<file path="src/rtl/mini_mips_pkg.sv">
// Shared MiniMIPS definitions: default widths, fetch timeout and the fetch FSM encoding.
package mini_mips_pkg;

   localparam int ADDR_W_DEF   = 32;
   localparam int INSTR_W_DEF  = 16;
   localparam int MAX_WAIT_DEF = 255;

   localparam int NUM_ENT = 2;
   localparam int ENT_CUR = 0;
   localparam int ENT_PF  = 1;

   typedef enum logic [1:0] {
      FS_IDLE,
      FS_DEMAND,
      FS_PREFETCH,
      FS_ERROR
   } fetch_state_e;

endpackage

</file>
<file path="src/rtl/fetch_entry.sv">
// One fetch buffer slot: address/data/valid register with load, clear and a PC match output.
module fetch_entry #(
   parameter int AW = 32,
   parameter int DW = 16
) (
   input  logic          clk,
   input  logic          rst_n,
   input  logic          load_i,
   input  logic          clr_i,
   input  logic [AW-1:0] addr_i,
   input  logic [DW-1:0] data_i,
   input  logic [AW-1:0] match_addr_i,
   output logic          vld_o,
   output logic [AW-1:0] addr_o,
   output logic [DW-1:0] data_o,
   output logic          match_o
);

   logic          vld_q, vld_d;
   logic [AW-1:0] addr_q, addr_d;
   logic [DW-1:0] data_q, data_d;

   // A load beats a clear so an entry can be refilled on the edge it is consumed.
   always_comb begin
      vld_d  = vld_q;
      addr_d = addr_q;
      data_d = data_q;
      if (load_i) begin
         vld_d  = 1'b1;
         addr_d = addr_i;
         data_d = data_i;
      end else if (clr_i) begin
         vld_d = 1'b0;
      end
   end

   always_ff @(posedge clk or negedge rst_n) begin
      if (!rst_n) begin
         vld_q  <= 1'b0;
         addr_q <= '0;
         data_q <= '0;
      end else begin
         vld_q  <= vld_d;
         addr_q <= addr_d;
         data_q <= data_d;
      end
   end

   assign vld_o   = vld_q;
   assign addr_o  = addr_q;
   assign data_o  = data_q;
   assign match_o = vld_q && (addr_q == match_addr_i);

endmodule

</file>
<file path="src/rtl/instr_fetch_unit.sv">
// Fetch stage for the MiniMIPS core: a current and a sequential prefetch entry
// filled from a variable-latency memory over a req/ack handshake, with a timeout.
module instr_fetch_unit
   import mini_mips_pkg::*;
#(
   parameter int ADDR_W   = ADDR_W_DEF,
   parameter int INSTR_W  = INSTR_W_DEF,
   parameter int MAX_WAIT = MAX_WAIT_DEF
) (
   input  logic               clk,
   input  logic               rst_n,
   input  logic [ADDR_W-1:0]  pc,
   input  logic               advance,
   output logic [INSTR_W-1:0] instruction,
   output logic               instr_valid,
   output logic               fetch_err,
   output logic               mem_req,
   output logic [ADDR_W-1:0]  mem_addr,
   input  logic               mem_ack,
   input  logic [INSTR_W-1:0] mem_rdata
);

   localparam int                WAIT_W    = $clog2(MAX_WAIT + 1);
   localparam logic [WAIT_W-1:0] WAIT_LAST = WAIT_W'(MAX_WAIT - 1);

   fetch_state_e        state_q;
   logic                mem_req_q;
   logic                fetch_err_q;
   logic [ADDR_W-1:0]   mem_addr_q;
   logic [WAIT_W-1:0]   wait_cnt_q;

   logic                ent_load    [NUM_ENT];
   logic                ent_clr     [NUM_ENT];
   logic [ADDR_W-1:0]   ent_addr_in [NUM_ENT];
   logic [INSTR_W-1:0]  ent_data_in [NUM_ENT];
   logic                ent_vld     [NUM_ENT];
   logic [ADDR_W-1:0]   ent_addr    [NUM_ENT];
   logic [INSTR_W-1:0]  ent_data    [NUM_ENT];
   logic                ent_match   [NUM_ENT];

   generate
      for (genvar gi = 0; gi < NUM_ENT; gi++) begin : g_ent
         fetch_entry #(
            .AW (ADDR_W),
            .DW (INSTR_W)
         ) u_entry (
            .clk          (clk),
            .rst_n        (rst_n),
            .load_i       (ent_load[gi]),
            .clr_i        (ent_clr[gi]),
            .addr_i       (ent_addr_in[gi]),
            .data_i       (ent_data_in[gi]),
            .match_addr_i (pc),
            .vld_o        (ent_vld[gi]),
            .addr_o       (ent_addr[gi]),
            .data_o       (ent_data[gi]),
            .match_o      (ent_match[gi])
         );
      end
   endgenerate

   logic [ADDR_W-1:0] cur_next;
   logic ack_acc, hit, pf_hit, pf_seq, consume;
   logic dmd_load, pf_ack, pf_to_cur, pf_keep, promote, miss, pf_go;

   assign cur_next = ent_addr[ENT_CUR] + ADDR_W'(1);
   assign ack_acc  = mem_req_q && mem_ack;
   assign hit      = ent_match[ENT_CUR] && (state_q != FS_ERROR);
   assign pf_hit   = ent_match[ENT_PF];
   assign pf_seq   = ent_vld[ENT_PF] && (ent_addr[ENT_PF] == cur_next);
   assign consume  = advance && hit;
   assign dmd_load = ack_acc && (state_q == FS_DEMAND);
   assign pf_ack   = ack_acc && (state_q == FS_PREFETCH);

   // A prefetch that returns exactly when the core wants it goes straight into cur,
   // saving the promotion cycle; one orphaned by a branch elsewhere is dropped.
   assign pf_to_cur = pf_ack && ((consume && (mem_addr_q == cur_next)) ||
                                 (!hit && (mem_addr_q == pc)));
   assign pf_keep   = pf_ack && hit && !pf_to_cur;
   assign promote   = (state_q != FS_ERROR) && !dmd_load &&
                      ((consume && pf_seq) || (!hit && pf_hit));
   assign miss      = !hit && !pf_hit;
   assign pf_go     = ent_vld[ENT_CUR] && !ent_vld[ENT_PF];

   assign ent_load[ENT_CUR]    = dmd_load || pf_to_cur || promote;
   assign ent_clr[ENT_CUR]     = consume;
   assign ent_addr_in[ENT_CUR] = promote ? ent_addr[ENT_PF] : mem_addr_q;
   assign ent_data_in[ENT_CUR] = promote ? ent_data[ENT_PF] : mem_rdata;

   assign ent_load[ENT_PF]     = pf_keep;
   assign ent_clr[ENT_PF]      = promote;
   assign ent_addr_in[ENT_PF]  = mem_addr_q;
   assign ent_data_in[ENT_PF]  = mem_rdata;

   always_ff @(posedge clk or negedge rst_n) begin
      if (!rst_n) begin
         state_q     <= FS_IDLE;
         mem_req_q   <= 1'b0;
         mem_addr_q  <= '0;
         wait_cnt_q  <= '0;
         fetch_err_q <= 1'b0;
      end else begin
         unique case (state_q)
            FS_IDLE: begin
               if (miss) begin
                  state_q    <= FS_DEMAND;
                  mem_req_q  <= 1'b1;
                  mem_addr_q <= pc;
                  wait_cnt_q <= '0;
               end else if (pf_go) begin
                  state_q    <= FS_PREFETCH;
                  mem_req_q  <= 1'b1;
                  mem_addr_q <= cur_next;
                  wait_cnt_q <= '0;
               end
            end
            FS_DEMAND, FS_PREFETCH: begin
               // Requests run to completion; a branch just waits for the ack.
               if (ack_acc) begin
                  state_q   <= FS_IDLE;
                  mem_req_q <= 1'b0;
               end else begin
                  wait_cnt_q <= wait_cnt_q + WAIT_W'(1);
                  if (wait_cnt_q == WAIT_LAST) begin
                     state_q     <= FS_ERROR;
                     mem_req_q   <= 1'b0;
                     fetch_err_q <= 1'b1;
                  end
               end
            end
            default: begin
            end
         endcase
      end
   end

   assign instr_valid = hit;
   assign instruction = hit ? ent_data[ENT_CUR] : '0;
   assign fetch_err   = fetch_err_q;
   assign mem_req     = mem_req_q;
   assign mem_addr    = mem_addr_q;

endmodule

</file>
<file path="config.mk">
export PLATFORM = ihp-sg13g2
export DESIGN_NAME = instr_fetch_unit
export DESIGN_NICKNAME = d
export VERILOG_FILES = /design/src/rtl/mini_mips_pkg.sv /design/src/rtl/fetch_entry.sv /design/src/rtl/instr_fetch_unit.sv
export SDC_FILE = /design/constraint.sdc
export NUM_CORES = 1
export LEC_CHECK = 0
export ABC_CLOCK_PERIOD_IN_PS = 7100
export BUFFER_PORTS_ARGS = -buffer_cell sg13g2_buf_2
export CAP_MARGIN = 10
export CORE_AREA = 18 18 201 204
export CTS_CLUSTER_SIZE = 5
export DETAILED_ROUTE_END_ITERATION = 12
export DIE_AREA = 0 0 219 222
export PLACE_DENSITY = 0.77
export SYNTH_ARGS = -nofsm -noshare
export SYNTH_HDL_FRONTEND = slang
export SYNTH_SLANG_ARGS = --single-unit
</file>
<file path="constraint.sdc">
create_clock -name clk -period 7.1 [get_ports clk]
set_input_delay 0.355 -clock clk [delete_from_list [all_inputs] [get_ports clk]]
set_output_delay 0.355 -clock clk [all_outputs]
set_load 0.01 [all_outputs]
</file>
---- After elaboration in Yosys (flattened, before gate mapping) ----
Index checks and enable logic that the tools add are counted.
word-level totals
  word-level logic and storage cells ...... 87
  input port bits ......................... 52
  register bits after elaboration ......... 142
  output and inout bits ................... 51
operators by class
  add/sub/neg operators ................... 2
  mux-type cells .......................... 23
  eq/ne operators ......................... 12
  reduce and logical (&&, ||, !) cells .... 38
  bitwise gates (word level) .............. 1
operators by type and width
  operator                                        count
  == test 32 bit                                  5
  two-way mux 32 bit                              3
  adder 32 x 1 -> 32 bit (second input constant)  1
  two-way mux 16 bit                              2
  two-way mux 8 bit                               3
  logical AND 1 bit                               19
  case mux 8 bit (2 select lines)                 1
  AND reduction 3 bit                             3
  adder 8 x 1 -> 8 bit (second input constant)    1
  == test 8 bit (second input constant)           1
  two-way mux 1 bit                               8
  two-way mux 2 bit                               4
  nonzero test 2 bit                              4
  inequality test 3 bit (second input constant)   2
  zero test 1 bit                                 5
  logical OR 1 bit                                4
  inequality test 2 bit (second input constant)   2
  case mux 2 bit (2 select lines)                 1
  == test 2 x 1 -> 1 bit (second input constant)  1
  == test 2 bit (second input constant)           1
  zero test 2 bit                                 1
  case mux 1 bit (2 select lines)                 1
  AND reduction 2 bit                             1
  OR reduction 2 bit                              1
  inverter 1 bit                                  1

---- Depth between registers and ports, before layout ----
Gate-level depths: netlist of the first run.
  word-level depth ........................ 10
  gate-level depth with buffers ........... 17
  gate-level depth less buffers ........... 10

---- By module ----
A second synthesis of the first run with hierarchy kept.
unflattened totals
  cells, all modules ...................... 1180
  area, all modules ....................... 19076.3 um2
modules (own cells, without submodules)
  module            sequential area each (um2)  cells each  area each (um2)  instances
  instr_fetch_unit  2155.5                      868         11060.2          1
  fetch_entry       2400.5                      156         4008.0           2

---- Worst setup path after synthesis of the first run ----
OpenSTA, ideal clock, no wires.
  path kind ............................... reg2reg
  start point ............................. register g_ent[0].u_entry.addr_q[9]
  end point ............................... register g_ent[0].u_entry.data_q[10]
  arrival time ............................ 2.295 ns
  path buffers ............................ 6
  required time ........................... 6.978 ns
  path slack .............................. 4.683 ns
  setup time .............................. 0.122 ns
  cell stages (with the launch flop) ...... 17
  period minus slack after synthesis ...... 2.417 ns
  cells stage by stage .................... dfrbpq_1 -> buf_16 -> nand4_1 -> buf_4 -> or4_1 -> buf_1 -> nor3_1 -> mux2_1 -> a221oi_1 -> nand4_1 -> nor4_2 -> o21ai_1 -> a22oi_1 -> buf_8 -> buf_16 -> buf_16 -> mux2_1
on the way
  longest elaborated chain between the ends .. 9
  elaborated cells on any way between the ends .. 20
  those cells by class .................... add/sub: 1; eq/ne: 3; mux: 1; reduce/logical: 15
RTL lines
  element                                                         line               text
  start, declared                                                 fetch_entry.sv:20  logic [AW-1:0] addr_q, addr_d;
  start signal, assigned                                          fetch_entry.sv:44  addr_q <= addr_d;
  branches (longest 9 deep; another with adder 32 x 1 -> 32 bit)  n/a
  end signal, assigned                                            fetch_entry.sv:45  data_q <= data_d;
  end, declared                                                   fetch_entry.sv:21  logic [DW-1:0] data_q, data_d;
Several ways; the timed one is not identified.
A chain may end at the register's enable or synchronous reset.

---- Worst setup path in the final report of the first run ----
  start point ............................. register g_ent[0].u_entry.addr_q[8]
  end point ............................... register g_ent[1].u_entry.data_q[7]
on the way
  longest elaborated chain between the ends .. 9
  elaborated cells on any way between the ends .. 14
  those cells by class .................... add/sub: 1; eq/ne: 2; reduce/logical: 11
RTL lines
  element                                                         line                    text
  branches (longest 8 deep; another with adder 32 x 1 -> 32 bit)  n/a
  logical AND 1 bit (*)                                           instr_fetch_unit.sv:79  assign pf_keep = pf_ack && hit && !pf_to_cur;
  end signal, assigned                                            fetch_entry.sv:45
  end, declared                                                   fetch_entry.sv:21
Mark *: on every way between the ends.

==> metrics.cfg, run 1 <==
[run_status]
outcome = finished with violations
violations = max-fanout violations

[global_routing]
grt_max_degree = 17
grt_remaining_overflow = 0
antenna_found_initial = 0
track_usage = 0.127
grt_pass1_wl_mm = 69.5
grt_pass1_vias = 9455

[layout]
seqCellArea_um2 = 6960
drive_gt1_frac = 0.121
fin_util = 0.641
diodes = 0
nets = 1357
multi_input_area_um2 = 10900
layoutNonFillerInstCount = 1317
fill_cells = 1669
syn2layout_area_growth_pct = 7.71

[floorplan]
start_util = 0.596
die_w_um = 219
core-area_um2 = 33100
die_area_um2 = 48600
die_y_um = 222
rows = 48
num_io_pins = 103
taps = 0

[clock_tree]
clock-root-buffer = buf_8
cts_max_level = 5
clock_latency_ps = 380
cts_sinks = 142
cts_setup_buffers = 0
cts_tree = done
cts_resized = 0
cts_buffers = 49
cts_hold_buf = 0
clk_pin_slew_worst_paths_ps = 20
clockBufferDepth = 3

[synthesis]
yosysWarnings = 1
syn_nets = 1277
synth_ff_type = dfrbpq_1
ys_top_cells_by_count = 187 x mux2_1, 142 x dfrbpq_1, 112 x buf_1
ys_top_cells_by_area = dfrbpq_1 35%, mux2_1 17%, xor2_1 7.4%
yosysTopAreaCell = dfrbpq_1
syn_area_um2 = 19700
syn_area_per_cell_um2 = 16.1
synth-seq-cells = 142
yosys.cell_count.top_type = mux2_1
synthCells = 1225
synth_top_area_share = 0.353
ys_seq_area_frac = 0.353
synth_cell_types = 33

[place]
dp_cells = 1254
hpwl_mm = 36.7
gp_congestion = 0.646
numPortBuffers = 102
place_ws_ps = 3230

[detailed_routing]
vias = 9402
wl_metal2_mm = 21.5
wl_metal4_mm = 3.98
routed_via_density = 7.14
wirelength_mm = 46.7
drt-pass1-iter-count = 4
final_antenna_net_count = 0
drtIter0Drc = 752
drc_errors = 0
routedWlPerCell_um = 35.5
wl_metal3_mm = 20.6

[worst_setup_path]
crit_top_cell = buf_1
cp.buffers_inverters = 4
cp.required_ps = 7350
cpPeakStageDelay_ps = 740
arrival_ps = 4300
crit_path_top_delay_cell = nor3_1
crit_type = reg2reg
critical-path-top-delay-family = simple AND/OR/NAND/NOR gates
worstSetupStartpointType = flop
cp_max_fo = 8
worstSetupEndpointType = flop
crit_chain = nand4_1, nor4_2, buf_1, nand4_1, xnor2_1, a221oi_1, nand4_1, nor2_1, and4_1, nor3_1, buf_1, buf_1, buf_1, mux2_1

[timing]
final-setup-viol-count = 0
hold_viol = 0
slew_headroom = 0.607
drv_fanout = 1
slew_viol_final = 0
fin_setup_tns_ps = 0
rsz0062_at_grt = false
fmax_ghz = 0.247
finalCritPeriodShare = 0.570
timing.final.ws_setup_ps = 3050
finClkSkew_ps = 16.0
fin_crit_ps = 4050
tightest_slew_ps = 986

[power]
leakagePower_uw = 0.868
p_per_area_nw_per_um2 = 102
peakVddDrop_uv = 2920
fin_total_pwr_uw = 2170

[flow_run]
drv_cap = 0

[min_path]
hp-class = in2reg

placed cells by master, fill, tap and decap left out, types with 7 or more instances in the layout:
master / n
nand3b_1: 7
a22oi_1: 12
buf_16: 16
nand4_1: 43
xor2_1: 101
and4_1: 14
nand2_1: 49
a21o_1: 9
nor3_1: 28
mux2_1: 187
nor2_1: 70
nor4_1: 41
dfrbpq_1: 142
a221oi_1: 12
nor2b_1: 19
buf_2: 102
buf_8: 33
a21oi_1: 49
xnor2_1: 61
and3_1: 7
buf_1: 95
inv_1: 46
or2_1: 8
nand2b_1: 41
and2_1: 35
o21ai_1: 44
nand3_1: 26
layout make-up:
class | instances | area share
repair buffers | 197 | 0.0761
flip-flops and latches | 142 | 0.328
multi-input cells | 883 | 0.514
clock inverters | 14 | 0.00359
inverters | 32 | 0.00821
clock buffers | 49 | 0.0709
worst reg2reg max path: cells and delay by family, from the launching register on:
family / cells / stage delay (ps)
multiplexers: 1 / 210
flip-flops: 1 / 200
XOR/XNOR: 1 / 120
AND/OR/NAND/NOR: 7 / 2180
AO/OA/AOI/OAI: 1 / 100
buffers and inverters: 4 / 1130
metrics by stage:
step                      area [um^2]  hold slack [ps]
final                           21200              182
after global routing            21200              132
after CTS                       21200              157
after detailed placement        19600              276
after global placement          19600              273
after floorplan                 19700              269
path summary, 6_finish.rpt:
kind	slack, ps	from	endpoint	cells after the start
max reg2reg	3050	g_ent[0].u_entry.addr_o[8]	g_ent[1].u_entry.data_o[7]	14
max in group asynchronous	5740	rst_n	g_ent[0].u_entry.addr_o[7]	5
min reg2reg	280	fetch_err	fetch_err	1
min in group asynchronous	230	rst_n	g_ent[1].u_entry.data_o[12]	1
min	180	mem_rdata[15]	g_ent[1].u_entry.data_o[15]	2
max	3050	g_ent[0].u_entry.addr_o[8]	g_ent[1].u_entry.data_o[7]	14
metal layers:
| layer | vias up | GRT usage | part of all wire |
|---|---|---|---|
| Metal5 | - | 0.00421 | 0.014 |
| Metal4 | 44 | 0.0189 | 0.085 |
| Metal3 | 515 | 0.201 | 0.44 |
| Metal2 | 4370 | 0.297 | 0.46 |
| Metal1 | 4473 | - | - |
state kept, by name, summed over array words and instances, names as in the netlist:
name,flops
fetch_err,1
g_ent.u_entry.addr_o,64
g_ent.u_entry.data_o,32
g_ent.u_entry.vld_o,2
mem_addr,32
mem_req,1
state_q,2
wait_cnt_q,8
power breakdown:
| group | internal, uW | switching, uW | total [uW] |
|---|---|---|---|
| registers | 1080 | 11.9 | 1090 |
| logic | 46.0 | 61.4 | 108 |
| clock network | 673 | 299 | 973 |
| total | 1800 | 373 | 2170 |
logic make-up after synthesis:
logic type / share of synthesized area
compound gates: 0.0641
xor+xnor: 0.119
buf+inv: 0.0939
flops: 0.353
mux: 0.172
simple gates: 0.198
No activity file was read; power rests on OpenSTA's default activity.
==> inputs of run 2 (changes only) <==
ABC_CLOCK_PERIOD_IN_PS = 3300   (was 7100)
CORE_AREA = 18 18 207 210   (was 18 18 201 204)
DIE_AREA = 0 0 225 228   (was 0 0 219 222)
PLACE_DENSITY = 0.76   (was 0.77)
clock period = 3.3 ns   (was 7.1 ns; I/O delays follow)
==> run 2 against run 1 <==
  * The flow still finishes with violations (max-fanout violations)
  * Sequential cell count unchanged
  * Sequential power increased by 120%
  * Combinational power increased by 130%
  * Non-clock buffer count increased by 36
  * Clock power increased by 110%
  * Via count increased by 1.3%
  * First-iteration DRC count increased by 2.3%
  * Hold slack got worse by 81 ps
  * Die area increased by 5.5%
  * Critical path type unchanged
  * Critical endpoint is now g_ent[0].u_entry.data_o[8]
  * Largest power group unchanged
==> metrics.cfg, run 2 (synthesized netlist as in run 1, its figures left out) <==
[run_status]
violations = max-fanout violations
outcome = finished with violations

[timing]
finalCritPeriodShare = 0.922  ; +0.351
tightest_slew_ps = 613  ; -373 ps
drv_fanout = 1  ; unchanged
slew_headroom = 0.756  ; +0.149
hold_viol = 0  ; unchanged
fin_crit_ps = 3040  ; -1010 ps
final-setup-viol-count = 0  ; unchanged
timing.hold.ws_ps = 100  ; -81.3 ps
timing.final.ws_setup_ps = 259  ; -2790 ps
rsz0062_at_grt = false
fmax_ghz = 0.329  ; +33%
slew_viol_final = 0  ; unchanged
fin_setup_tns_ps = 0  ; unchanged
finClkSkew_ps = 9.12  ; -6.86 ps

[layout]
largest_register_ffs = 64  ; unchanged
nets = 1393  ; +2.7%
drive_gt1_frac = 0.130  ; +0.00935
fill_cells = 1829  ; +9.6%
diodes = 0  ; unchanged
mostFrequentLayoutCell = mux2_1
syn2layout_area_growth_pct = 10.2
mostFrequentLayoutCells = 187 x mux2_1, 142 x dfrbpq_1, 114 x buf_2

[power]
pwr-share-comb = 0.052  ; +0.003
p_clk_frac = 0.446  ; -0.002
p_per_area_nw_per_um2 = 216  ; +110%
sequentialPowerShare = 0.502  ; about the same
switchingPower_uw = 800  ; +110%
peakVddDrop_uv = 10400  ; +260%
p_sw_frac = 0.171  ; -0.000793
leakagePower_uw = 1.01  ; +16%
p_int_uw = 3890  ; +120%

[worst_setup_path]
arrival_ps = 3290  ; -1010 ps
cp.required_ps = 3550  ; -3800 ps
crit_type = reg2reg
worstSetupEndpointType = flop
worstSetupStartpointType = flop
cp_max_fo = 8  ; unchanged

[floorplan]
die_w_um = 225  ; +2.7%
die_y_um = 228  ; +2.7%
start_util = 0.553  ; -0.0427
num_io_pins = 103  ; unchanged
core-area_um2 = 35700  ; +7.7%
taps = 0  ; unchanged
die_area_um2 = 51300  ; +5.5%
rows = 50  ; +4.2%

[detailed_routing]
vias = 9521  ; +1.3%
drc_errors = 0  ; unchanged
wl_metal4_mm = 3.85  ; -3.2%
drt-pass1-iter-count = 5  ; +1
wirelength_mm = 46.0  ; -1.4%
highest_layer = Metal5
routed_via_density = 7.04  ; -1.4%
final_antenna_net_count = 0  ; unchanged
wl_metal3_mm = 20.2  ; -1.7%
wl_metal2_mm = 21.8  ; +1.5%
routedWlPerCell_um = 34.0  ; -4.1%
drtIter0Drc = 769  ; +2.3%

[min_path]
hp-class = in2reg

[place]
numPortBuffers = 102  ; unchanged
hpwl_mm = 36.5  ; -0.48%
place_ws_ps = 328  ; -2900 ps
gp_congestion = 0.583  ; -9.7%

[clock_tree]
cts_resized = 0  ; unchanged
cts_tree = done
cts_sinks = 142  ; unchanged
clockBufferDepth = 3  ; unchanged
cts_setup_buffers = 0  ; unchanged
cts_max_level = 5  ; unchanged
clock_latency_ps = 380  ; about the same
clock-root-buffer = buf_8
clk_pin_slew_worst_paths_ps = 30  ; about the same
cts_buffers = 49  ; unchanged

[global_routing]
grt_pass1_wl_mm = 68.9  ; -0.89%
grt_remaining_overflow = 0  ; unchanged
track_usage = 0.119  ; -0.00833
antenna_found_initial = 0  ; unchanged
grt_max_degree = 17  ; unchanged
grt_pass1_vias = 9386  ; -0.73%

[flow_run]
drv_cap = 0  ; unchanged

[run 2: area by class of cell]
cell class              count  area (um^2)  area share
inverters                  32          174     0.00802
flip-flops and latches    142         6960       0.320
clock buffers              49         1500      0.0693
repair buffers            233         2110      0.0970
clock inverters            14         76.2     0.00351
multi-input cells         883        10900       0.502
[run 2: critical path, cell delays in order (launching register included)]
cell	delay [ps]
dfrbpq_1	270
nand3_1	340
or4_1	380
nor3_1	300
mux2_1	230
a221oi_1	160
nand4_1	250
nor4_2	190
o21ai_1	80
a22oi_1	110
buf_2	170
buf_1	220
mux2_1	200
[run 2: final timing paths]
path	slack, ps	depth (start not counted)	end	from
worst max register to register	260	12	g_ent[0].u_entry.data_o[8]	g_ent[0].u_entry.addr_o[0]
worst min register to register	280	1	fetch_err	fetch_err
worst min-delay path	100	4	mem_addr[0]	pc[0]
worst max-delay path	260	12	g_ent[0].u_entry.data_o[8]	g_ent[0].u_entry.addr_o[0]
max in group asynchronous	2090	6	g_ent[0].u_entry.addr_o[25]	rst_n
min in group asynchronous	380	2	g_ent[0].u_entry.data_o[13]	rst_n
[run 2: through the flow]
stage          power, uW  cell area (um^2)   util  cells
2_1_floorplan       2490             19700      -   1225
3_3_place_gp        2590             19900  0.557   1273
3_5_place_dp        2600             19900  0.557   1273
4_1_cts             4690             21700  0.609   1353
5_1_grt             4810             21700  0.609   1353
6_report            4690             21700  0.609   1353
[run 2: metal layers]
layer,track usage,vias to the layer above
Metal5,0,-
Metal4,0.00876,30
Metal3,0.185,513
Metal2,0.294,4428
Metal1,-,4550
[run 2: repair_timing]
action / CTS / global route
hold endpoints to repair: 20 / 0
hold buffers: 17 / 0
setup endpoints to repair: 0 / 0
[run 2: power by group through the flow]
stage	registers, uW	logic [uW]	clock network, uW
after CTS	2350	240	2100
after detailed placement	2370	226	0
after global routing	2350	261	2190
final	2350	243	2090
after global placement	2370	224	0
after floorplan	2360	132	0
